[src/rtl/alu_pkg.sv]
// alu_pkg: opcode enums, FSM states and instruction-class constants for alu_mdu_controller.
package alu_pkg;
  typedef enum logic [3:0] {
    ALU_ADD     = 4'd0,
    ALU_SUB     = 4'd1,
    ALU_AND     = 4'd2,
    ALU_OR      = 4'd3,
    ALU_XOR     = 4'd4,
    ALU_U_LOWER = 4'd9,
    ALU_S_LOWER = 4'd10,
    ALU_SLL     = 4'd13,
    ALU_SRL     = 4'd14,
    ALU_SRA     = 4'd15
  } alu_op_e;

  typedef enum logic [2:0] {
    MDU_MUL    = 3'b000,
    MDU_MULH   = 3'b001,
    MDU_MULHSU = 3'b010,
    MDU_MULHU  = 3'b011,
    MDU_DIV    = 3'b100,
    MDU_DIVU   = 3'b101,
    MDU_REM    = 3'b110,
    MDU_REMU   = 3'b111
  } mdu_op_e;

  typedef enum logic [1:0] {
    IDLE = 2'd0,
    CALC = 2'd1,
    DONE = 2'd2
  } mdu_state_e;

  localparam logic [3:0] OPT_OP    = 4'b0110;
  localparam logic [3:0] OPT_OPIMM = 4'b0010;
  localparam logic [6:0] F7_MULDIV = 7'b0000001;
endpackage

[src/rtl/mdu_iter_core.sv]
// mdu_iter_core: radix-2 shift-add multiply / restoring divide on magnitudes, one bit per cycle.
// Runs XLEN cycles after i_start, o_done marks the last iteration; no backpressure, i_abort stops it.
module mdu_iter_core #(
  parameter int XLEN  = 32,
  parameter int CNT_W = $clog2(XLEN) + 1
) (
  input  logic            clk,
  input  logic            rst,
  input  logic            i_start,
  input  logic            i_abort,
  input  logic            i_is_div,
  input  logic [XLEN-1:0] i_a_mag,
  input  logic [XLEN-1:0] i_b_mag,
  output logic            o_done,
  output logic [XLEN-1:0] o_hi,
  output logic [XLEN-1:0] o_lo
);
  logic [XLEN-1:0]  r_hi, r_lo, r_b;
  logic [CNT_W-1:0] r_cnt;
  logic             r_is_div;
  logic [XLEN:0]    w_sum, w_shift, w_diff;
  logic [XLEN-1:0]  w_hi_nxt, w_lo_nxt;

  // r_lo starts as multiplier/dividend and is shifted out as product-low/quotient bits arrive
  always_comb begin
    w_sum   = {1'b0, r_hi} + (r_lo[0] ? {1'b0, r_b} : '0);
    w_shift = {r_hi, r_lo[XLEN-1]};
    w_diff  = w_shift - {1'b0, r_b};
    if (r_is_div) begin
      if (w_diff[XLEN]) begin
        w_hi_nxt = w_shift[XLEN-1:0];
        w_lo_nxt = {r_lo[XLEN-2:0], 1'b0};
      end else begin
        w_hi_nxt = w_diff[XLEN-1:0];
        w_lo_nxt = {r_lo[XLEN-2:0], 1'b1};
      end
    end else begin
      w_hi_nxt = w_sum[XLEN:1];
      w_lo_nxt = {w_sum[0], r_lo[XLEN-1:1]};
    end
  end

  always_ff @(posedge clk or posedge rst) begin
    if (rst) begin
      r_hi     <= '0;
      r_lo     <= '0;
      r_b      <= '0;
      r_cnt    <= '0;
      r_is_div <= 1'b0;
    end else if (i_abort) begin
      r_cnt <= '0;
    end else if (i_start) begin
      r_hi     <= '0;
      r_lo     <= i_a_mag;
      r_b      <= i_b_mag;
      r_cnt    <= CNT_W'(XLEN);
      r_is_div <= i_is_div;
    end else if (r_cnt != '0) begin
      r_hi  <= w_hi_nxt;
      r_lo  <= w_lo_nxt;
      r_cnt <= r_cnt - CNT_W'(1);
    end
  end

  assign o_done = (r_cnt == CNT_W'(1));
  assign o_hi   = r_hi;
  assign o_lo   = r_lo;
endmodule

[src/rtl/alu_mdu_controller.sv]
// alu_mdu_controller: combinational base-ALU decode plus handshaked RV32M/RV64M unit (MDU_FAST_MUL_EN: 1-cycle MUL).
// Latency XLEN+1 (1 for div-by-zero/overflow/fast MUL); ready_out low while busy, valid_in ignored until IDLE.
module alu_mdu_controller
  import alu_pkg::*;
#(
  parameter  int XLEN  = 32,
  localparam int CNT_W = $clog2(XLEN) + 1
) (
  input  logic            clk,
  input  logic            rst,
  input  logic            valid_in,
  output logic            ready_out,
  input  logic            flush,
  input  logic [6:0]      func_7_bits,
  input  logic [2:0]      func_3_bits,
  input  logic [3:0]      alu_option,
  input  logic [XLEN-1:0] operand_a,
  input  logic [XLEN-1:0] operand_b,
  output logic [3:0]      alu_operation,
  output logic            is_mdu,
  output logic [XLEN-1:0] mdu_result,
  output logic            result_valid,
  output logic            busy
);
  localparam logic [XLEN-1:0] MOST_NEG = {1'b1, {(XLEN-1){1'b0}}};

  mdu_state_e        r_state, w_state_nxt;
  mdu_op_e           r_op, w_op;
  alu_op_e           w_alu;
  logic              r_neg_q, r_neg_r, r_spec;
  logic [XLEN-1:0]   r_spec_val, r_result;
  logic              w_accept, w_a_sgn, w_b_sgn, w_neg_a, w_neg_b;
  logic              w_div_zero, w_div_ovf, w_fast_mul, w_to_done, w_core_done;
  logic [XLEN-1:0]   w_a_mag, w_b_mag, w_spec_val, w_hi, w_lo, w_q, w_r, w_fix;
  logic [2*XLEN-1:0] w_prod_it;

  assign w_op = mdu_op_e'(func_3_bits);

  always_comb begin
    is_mdu = (alu_option == OPT_OP) && (func_7_bits == F7_MULDIV);
    w_alu  = ALU_ADD;
    if (!is_mdu && (alu_option == OPT_OP || alu_option == OPT_OPIMM)) begin
      case (func_3_bits)
        3'b000:  w_alu = (alu_option == OPT_OP && func_7_bits[5]) ? ALU_SUB : ALU_ADD;
        3'b001:  w_alu = ALU_SLL;
        3'b010:  w_alu = ALU_S_LOWER;
        3'b011:  w_alu = ALU_U_LOWER;
        3'b100:  w_alu = ALU_XOR;
        3'b101:  w_alu = func_7_bits[5] ? ALU_SRA : ALU_SRL;
        3'b110:  w_alu = ALU_OR;
        default: w_alu = ALU_AND;
      endcase
    end
  end
  assign alu_operation = w_alu;

`ifdef MDU_FAST_MUL_EN
  logic [2*XLEN-1:0] w_fast_prod;
`endif

  // Operand signedness per funct3: MUL family rs1 signed except MULHU, rs2 signed for MUL/MULH; DIV/REM signed
  always_comb begin
    w_a_sgn    = func_3_bits[2] ? !func_3_bits[0] : (func_3_bits[1:0] != 2'b11);
    w_b_sgn    = func_3_bits[2] ? !func_3_bits[0] : !func_3_bits[1];
    w_neg_a    = w_a_sgn & operand_a[XLEN-1];
    w_neg_b    = w_b_sgn & operand_b[XLEN-1];
    w_a_mag    = w_neg_a ? -operand_a : operand_a;
    w_b_mag    = w_neg_b ? -operand_b : operand_b;
    w_div_zero = func_3_bits[2] && (operand_b == '0);
    w_div_ovf  = func_3_bits[2] && !func_3_bits[0] && (operand_a == MOST_NEG) && (operand_b == '1);
    w_spec_val = func_3_bits[1] ? (w_div_zero ? operand_a : '0) : (w_div_zero ? '1 : MOST_NEG);
    w_fast_mul = 1'b0;
`ifdef MDU_FAST_MUL_EN
    w_fast_prod = {{XLEN{w_neg_a}}, operand_a} * {{XLEN{w_neg_b}}, operand_b};
    if (!func_3_bits[2]) begin
      w_fast_mul = 1'b1;
      w_spec_val = (func_3_bits[1:0] == 2'b00) ? w_fast_prod[XLEN-1:0] : w_fast_prod[2*XLEN-1:XLEN];
    end
`endif
    w_to_done  = w_div_zero | w_div_ovf | w_fast_mul;
  end

  assign w_accept = (r_state == IDLE) && valid_in && is_mdu && !flush;

  always_ff @(posedge clk or posedge rst) begin
    if (rst) r_state <= IDLE;
    else     r_state <= w_state_nxt;
  end

  always_comb begin
    w_state_nxt  = r_state;
    ready_out    = 1'b0;
    busy         = 1'b0;
    result_valid = 1'b0;
    case (r_state)
      IDLE: begin
        ready_out = 1'b1;
        if (w_accept) w_state_nxt = w_to_done ? DONE : CALC;
      end
      CALC: begin
        busy = 1'b1;
        if (w_core_done) w_state_nxt = DONE;
      end
      DONE: begin
        busy         = 1'b1;
        result_valid = !flush;
        w_state_nxt  = IDLE;
      end
      default: w_state_nxt = IDLE;
    endcase
    if (flush) w_state_nxt = IDLE;
  end

  mdu_iter_core #(.XLEN(XLEN), .CNT_W(CNT_W)) u_core (
    .clk      (clk),
    .rst      (rst),
    .i_start  (w_accept && !w_to_done),
    .i_abort  (flush),
    .i_is_div (func_3_bits[2]),
    .i_a_mag  (w_a_mag),
    .i_b_mag  (w_b_mag),
    .o_done   (w_core_done),
    .o_hi     (w_hi),
    .o_lo     (w_lo)
  );

  always_comb begin
    w_prod_it = {w_hi, w_lo};
    if (r_neg_q) w_prod_it = -w_prod_it;
    w_q = r_neg_q ? -w_lo : w_lo;
    w_r = r_neg_r ? -w_hi : w_hi;
    case (r_op)
      MDU_MUL:                         w_fix = w_prod_it[XLEN-1:0];
      MDU_MULH, MDU_MULHSU, MDU_MULHU: w_fix = w_prod_it[2*XLEN-1:XLEN];
      MDU_DIV, MDU_DIVU:               w_fix = w_q;
      default:                         w_fix = w_r;
    endcase
    if (r_spec) w_fix = r_spec_val;
  end

  always_ff @(posedge clk or posedge rst) begin
    if (rst) begin
      r_op       <= MDU_MUL;
      r_neg_q    <= 1'b0;
      r_neg_r    <= 1'b0;
      r_spec     <= 1'b0;
      r_spec_val <= '0;
      r_result   <= '0;
    end else begin
      if (w_accept) begin
        r_op       <= w_op;
        r_neg_q    <= w_neg_a ^ w_neg_b;
        r_neg_r    <= w_neg_a;
        r_spec     <= w_to_done;
        r_spec_val <= w_spec_val;
      end
      if (result_valid) r_result <= w_fix;
    end
  end

  // The fixed-up value is shown live in DONE and held afterwards
  assign mdu_result = result_valid ? w_fix : r_result;
endmodule

[config.mk]
export PLATFORM = ihp-sg13g2
export DESIGN_NAME = alu_mdu_controller
export DESIGN_NICKNAME = d
export VERILOG_FILES = /design/src/rtl/alu_pkg.sv /design/src/rtl/mdu_iter_core.sv /design/src/rtl/alu_mdu_controller.sv
export SDC_FILE = /design/constraint.sdc
export NUM_CORES = 1
export LEC_CHECK = 0
export CAP_MARGIN = 20
export CORE_ASPECT_RATIO = 0.9
export CORE_MARGIN = 20
export CORE_UTILIZATION = 35
export DETAILED_ROUTE_END_ITERATION = 8
export DONT_BUFFER_PORTS = 1
export HOLD_SLACK_MARGIN = 0.02
export SLEW_MARGIN = 20
export SYNTH_ARGS = -nofsm -noshare
export SYNTH_HDL_FRONTEND = slang
export SYNTH_SLANG_ARGS = --single-unit
export TNS_END_PERCENT = 5
[constraint.sdc]
create_clock -name clk -period 4 [get_ports clk]
set_input_delay 0.4 -clock clk [delete_from_list [all_inputs] [get_ports clk]]
set_output_delay 0.4 -clock clk [all_outputs]
set_load 0.02 [all_outputs]
==> metrics, run 1 <==
die height=between 300 and 400 um; Initial Util=0.354; I/O pin count=about 120; clock buffer count from CTS=49; Inst Count DP=~2,400; Max-Cap Viols=0; mean post-synth cell area=around 12 um2; largest area contributor in the netlist=dfrbpq_1; WP data required=roughly 3600 ps; routed wl Metal4=3.36 mm; CTS tree=built; sequential element share of the synthesized area=0.283; Port Buffers=0; vias in the first global route=between 15,000 and 20,000; RSZ-0062 raised after global routing=true; largest net degree at the start of global routing=17; Die X=350 um; YS warnings=1; FP Rows=73; post-synthesis cell type count=36; DR WL Metal3=33.6 mm; Commonest cells post-synth=nand2_1 (375), o21ai_1 (375), buf_1 (233); initial antenna violation count=0; gr ovfl total=0; Slew Limit Fails=0; Post-CTS Hold Fix Bufs=0; ys flop type=dfrbpq_1; Vias/cell=~6.7; Max H-tree Level=5; most used cell along the critical path=buf_1; routed vias=roughly 17,000; critical path class=register to primary output; CTS Sinks=about 180; synth top area cells=dfrbpq_1 (28%), o21ai_1 (11%), xnor2_1 (10%); CORE AREA=about 85,000 um2; average wire per standard cell=roughly 29 um; Synth Cell Area=between 30,000 and 40,000 um2; # diodes=0; GRT Overall Usage=0.0842; delay-heaviest family, CP=buffers and inverters; TAP cells=0; Tmin final=~3800 ps; CTS root buf=buf_16; gpl congestion=0.538; CP max-delay cell=a221oi_1; post-synth net total=about 2,500; hold path endpoint=u_core.r_cnt[5]; failing checks=max-fanout violations; hold_sp=flush; worst vdd ir=between 0.007 and 0.008 V; hold crit path type=input pin to register; worst r2r src=u_core.r_b[1]; # setup viols final=0; Antenna Nets Post-Route=0; Synth top area share=0.283; Worst Reg-to-Reg Cells=20; status=finished with violations; Clk Latency, worst-skew pair=~290 ps; Buf/Inv on CP=26; Tightest Pin Transition=around 550 ps; Non-Filler Instances=2,485; Area growth, synth to finish=6.23%; Worst-path clk slew=around 20 ps; Hold Path Stages=1; Fin. Hold Viols=0; CP max FO=5; slowest cell delay on critical path=250 ps; total routed wirelength=~73 mm; NumNets Final=~2,600; relative slew slack=0.779; max-fanout violation count=1; Yosys reg bits=between 150 and 200; pwr dens=286 nW/um2; share of cells above drive strength 1=0.0479; DRC Markers=0; Die ar.=112,000 um2; 1st-iter DRT viols=between 800 and 900; CP Capture Type=primary output; first-pass GRT wire length=about 110 mm; Highest Clock Rate=~0.26 GHz; crit path launch type=register; Worst R2R End=u_core.o_hi[25]; clk buf depth=3; CP Data Arrival Time=between 3000 and 4000 ps; Final Skew=around 6.0 ps; first-pass iteration count of the detailed router=5; DP Wirelength=between 50 and 60 mm; Worst R2R Setup Slack=approximately 340 ps; fin crit share=0.958; LEAKAGE=roughly 3.5 uW; WL Metal2=roughly 36 mm; Design Power=about 9000 uW; Cells after Synth=2,424
## flip-flops by register name, indices dropped and copies added (netlist names), 2 cells and up
name,flops
r_spec_val,32
r_result,32
u_core.r_b,32
u_core.o_hi,32
r_state,2
r_op,3
u_core.o_lo,32
u_core.r_cnt,6
## timing repair
action | 4_1_cts | 5_1_grt
setup buffers | 26 | 8
gates resized for setup | 0 | 19
pin swaps | 1 | 9
setup endpoints to repair | 2 | 44
## cells by family after synthesis
family	synth area share
xor gates and xnor gates	0.128
buffers and inverters	0.115
AOI/OAI and AO/OA	0.210
and+or+nand+nor	0.258
DFF	0.283
muxes	0.00540
## per-layer routing
layer,global-route usage,up-vias,share of wire
Metal4,0.00109,7,0.046
Metal5,0,-,0.00019
Metal3,0.140,584,0.46
Metal1,-,8295,-
Metal2,0.202,7716,0.49
## placed cells by master (no fill, tap or decap), types with 4 or more instances in the layout
cell type | Yosys | routed
inv_1 | 96 | 111
nand2_2 | 4 | 4
a21oi_2 | 3 | 7
o21ai_1 | 375 | 375
dfrbpq_1 | 175 | 173
xor2_1 | 53 | 53
a21oi_1 | 131 | 127
nor4_2 | 12 | 15
buf_1 | 233 | 294
nand4_1 | 34 | 34
nand2_1 | 375 | 375
nor4_1 | 15 | 12
nand3_1 | 44 | 44
buf_16 | 1 | 49
and4_1 | 4 | 4
a22oi_1 | 41 | 41
or3_1 | 8 | 8
or2_1 | 31 | 31
nor2_1 | 151 | 151
nand2b_1 | 50 | 50
a21o_1 | 29 | 26
nor3_1 | 40 | 36
xnor2_1 | 214 | 214
nor2b_1 | 34 | 34
nand3b_1 | 29 | 29
and3_1 | 8 | 8
mux2_1 | 9 | 9
and2_1 | 56 | 56
buf_2 | 53 | 24
nor3_2 | 1 | 5
or4_1 | 8 | 8
a221oi_1 | 63 | 63
## final cells by class
class	instances	area, um2
clock buffers	49	2220
clock inverters	15	81.6
fillers	5536	53300
inverters	96	523
multi-input cells	1827	18300
flip-flops and latches	175	8580
repair buffers	323	2440
## how the worst max path moves through the flow
stage,from,endpoint,slack (ps),cells after the start
detailed placement,operand_a[1],u_core.o_hi[25],240,18
global placement,operand_a[1],u_core.o_hi[30],350,19
floorplan,rst,r_neg_q,420,1
CTS,u_core.o_lo[3],mdu_result[31],20,20
global route,u_core.o_hi[1],mdu_result[31],-60,23
finish,u_core.o_lo[0],mdu_result[11],170,34
## where the power goes
part | internal [uW] | total (uW) | switching (uW)
Sequential | 2710 | 2970 | 259
Combinational | 1530 | 3690 | 2160
Clock | 1790 | 2530 | 744
Total | 6030 | 9200 | 3160
## metrics by stage
| step | TNS [ps] | worst slack [ps] | hold slack [ps] | area (um2) | utilization |
|---|---|---|---|---|---|
| 4_1_cts | 0 | 24.4 | 130 | 31900 | 0.374 |
| 5_1_grt | -246 | -56.3 | 132 | 32100 | 0.376 |
| 6_report | 0 | 166 | 161 | 32100 | 0.376 |
| 2_1_floorplan | 0 | 419 | 260 | 30200 | - |
| 3_3_place_gp | 0 | 351 | 271 | 29400 | 0.345 |
| 3_5_place_dp | 0 | 236 | 275 | 29400 | 0.345 |
Note: power is estimated with default switching activity, not from simulation.
==> run 2: changes to the inputs <==
--- a/config.mk
+++ b/config.mk
@@ -5,6 +5,7 @@
 export SDC_FILE = /design/constraint.sdc
 export NUM_CORES = 1
 export LEC_CHECK = 0
+export ABC_AREA = 1
 export CAP_MARGIN = 20
 export CORE_ASPECT_RATIO = 0.9
 export CORE_MARGIN = 20
==> run 2 against run 1 <==
  * The flow finishes with violations (max-fanout violations, negative setup slack)
  * Final cell count is 2.7% higher
  * Via count is 3.2% lower
  * Count of clock-buffer cells in the layout stayed put
  * Non-clock buffer count is 47 lower
  * Global-route usage hardly changed
  * First-iteration DRC count is 25% lower
  * Sequential power is 8.8% higher
  * Clock power hardly changed
  * Synthesized cell count is 0.83% lower
  * Critical endpoint is now mdu_result[2]
  * Largest power group is now registers
==> metrics, run 2 <==
most frequent cell after synthesis=nand2_1; clk buf depth=3 (unchanged); simple-gate area share of the yosys netlist=0.309 (+0.0511); CP max-delay cell=dfrbpq_2; CP Data Arrival Time=3860 ps (+430 ps); routed vias=16,068 (-3.2%); delay-heaviest family, CP=simple AND/OR/NAND/NOR gates; slowest cell delay on critical path=190 ps (-60 ps); Clk Latency, worst-skew pair=300 ps (about the same); die height=313 um (-1.7%); Vias/cell=6.29 (-5.8%); Slew Limit Fails=0 (unchanged); initial antenna violation count=0 (unchanged); share of cells above drive strength 1=0.0928 (+0.0449); TAP cells=0 (unchanged); Highest Clock Rate=0.234 GHz (-10%); Area growth, synth to finish=6.19% (about the same); CP max FO=8 (+3); first-pass GRT wire length=107 mm (-4.5%); Yosys reg bits=175 (unchanged); # diodes=0 (unchanged); Max-Cap Viols=0 (unchanged); # setup viols final=32 (+32); post-synthesis xor/xnor area fraction=0.0564 (-0.0717); GRT Overall Usage=0.0844 (+0.000201); WP data required=3600 ps (about the same); Die ar.=108,000 um2 (-3.4%); hold crit path type=input pin to register; pwr dens=290 nW/um2 (+1.3%); Antenna Nets Post-Route=0 (unchanged); Fin. Hold Viols=0 (unchanged); Max H-tree Level=5 (unchanged); CTS Sinks=175 (unchanged); synth top area cells=dfrbpq_1 (29%), nand2_1 (11%), o21ai_1 (11%); status=finished with violations; Worst R2R Setup Slack=220 ps (-120 ps); most frequent cells in the layout=nand2_1 (449), o21ai_1 (352), inv_1 (261); LEAKAGE=3.28 uW (-5.8%); ys flop type=dfrbpq_1; DP Wirelength=57.5 mm (-2.5%); relative slew slack=0.749 (-0.0304); vias in the first global route=15,851 (-2.0%); CTS root buf=buf_16; Tmin final=4260 ps (+431 ps); worst vdd ir=0.00669 V (-16%); commonest non-fill, non-tap cell in the layout=nand2_1; max-fanout violation count=1 (unchanged); RSZ-0062 raised after global routing=true; FILL cells=5,385 (-2.7%); mux contribution to synthesized area=0 (-0.00540); Port Buffers=0 (unchanged); post-synth net total=2,486 (-0.80%); largest area contributor in the netlist=dfrbpq_1; CP Capture Type=primary output; routed wl Metal4=2.14 mm (-36%); area of the multi-input gates=15,900 um2 (-13%); largest net degree at the start of global routing=35 (+18); most used cell along the critical path=nor2_2; I/O pin count=122 (unchanged); FP Rows=71 (-2.7%); DRC Markers=0 (unchanged); YS warnings=1 (unchanged); crit path launch type=register; fin crit share=1.07 (+0.108); first-pass iteration count of the detailed router=5 (unchanged); largest family of logic cells by synthesized area=simple AND/OR/NAND/NOR gates; critical path class=register to primary output; gr ovfl total=0 (unchanged); failing checks=max-fanout violations, negative setup slack; final setup margin=-265 ps (-431 ps); Initial Util=0.357 (+0.00320); clock buffer count from CTS=49 (unchanged); Synth Cell Area=29,100 um2 (-3.8%); gpl congestion=0.549 (+2.1%); Cells after Synth=2,404 (-0.83%); Tightest Pin Transition=630 ps (+76.3 ps); Core Util, Final=0.379 (+0.00328); Final Skew=6.54 ps (+0.587 ps); total routed wirelength=70.6 mm (-3.7%); mean post-synth cell area=12.1 um2 (-3.0%); Post-CTS Hold Fix Bufs=0 (unchanged); Synth top area share=0.295 (+0.0113); 1st-iter DRT viols=674 (-25%); NumNets Final=2,622 (+2.7%); Buf/Inv on CP=12 (-54%); post-synthesis cell type count=35 (-2.8%); sequential element share of the synthesized area=0.295 (+0.0113); CORE AREA=81,400 um2 (-4.7%); Commonest cells post-synth=nand2_1 (455), o21ai_1 (352), inv_1 (247); WL Metal2=33.6 mm (-7.3%); Setup WS pre-CTS=-136 ps (-373 ps); CTS tree=built; average wire per standard cell=27.6 um (-6.3%); Compound-Gate Fraction of Synth Area=0.179 (-0.0311); Reg area=8580 um2 (about the same); Worst-path clk slew=20 ps (about the same); DR WL Metal3=34.6 mm (+2.7%); Die X=344 um (-1.7%)
==> run 2: changes by cell type after synthesis, moves of 39 or more <==
| cell | previous run | this run |
|---|---|---|
| inv_1 | 96 | 247 |
| a21oi_1 | 131 | 172 |
| buf_1 | 233 | 101 |
| a221oi_1 | 63 | 13 |
| nand3_1 | 44 | 173 |
| nand2_1 | 375 | 455 |
| and2_1 | 56 | 6 |
| buf_8 | 19 | 58 |
| buf_2 | 53 | 6 |
| xnor2_1 | 214 | 91 |
==> run 2: report_power, final <==
group	switching, uW	internal (uW)
logic	2020	1190
clock network	723	1790
registers	297	2940
==> run 2: repair_timing <==
action / in CTS / in global routing
pin swaps: 2 / 13
setup buffers: 3 / 22
setup endpoints to repair: 32 / 109
hold endpoints to repair: 0 / 0
gates resized for setup: 8 / 40
==> run 2: cell type report <==
| type | count | share of cell area |
|---|---|---|
| Inverter | 288 | 0.0556 |
| Clock buffer | 49 | 0.0720 |
| Multi-Input combinational cell | 1750 | 0.516 |
| Clock inverter | 15 | 0.00264 |
| Timing Repair Buffer | 276 | 0.0759 |
| Sequential cell | 175 | 0.278 |
==> run 2: worst paths after layout <==
check                                     start              end  depth (start not counted)
worst max-delay path             u_core.o_lo[0]    mdu_result[2]                         44
worst min-delay path                      flush  u_core.r_cnt[5]                          1
worst max register to register   u_core.o_lo[0]  u_core.o_hi[30]                         39
worst min register to register  u_core.r_cnt[2]  u_core.r_cnt[2]                          2
max in group asynchronous                   rst      r_result[3]                          5
min in group asynchronous                   rst   r_spec_val[28]                          1
==> run 2: metal layers <==
metal   track usage  vias up  part of all wire
Metal1            -     8227                 -
Metal2        0.185     7440              0.48
Metal3        0.152      394              0.49
Metal4      0.00141        7             0.030
Metal5      0.00102        -            0.0032
==> run 2: cell families after synthesis <==
logic type / Yosys count
and+or+nand+nor: 1077
buffers and inverters: 479
DFF: 175
xor gates and xnor gates: 113
AOI/OAI and AO/OA: 560
==> run 2: through the flow <==
stage                     power [uW]  instances  hold slack [ps]  setup TNS (ps)  instance area [um2]
final                           8950       2553              158           -6040                30900
after global placement          6240       2465              293            -194                28200
after global routing            9430       2553              122          -17130                30900
after detailed placement        6290       2465              302           -2600                28200
after floorplan                 5920       2404              276               0                29100
after CTS                       8840       2532              117           -3510                30600
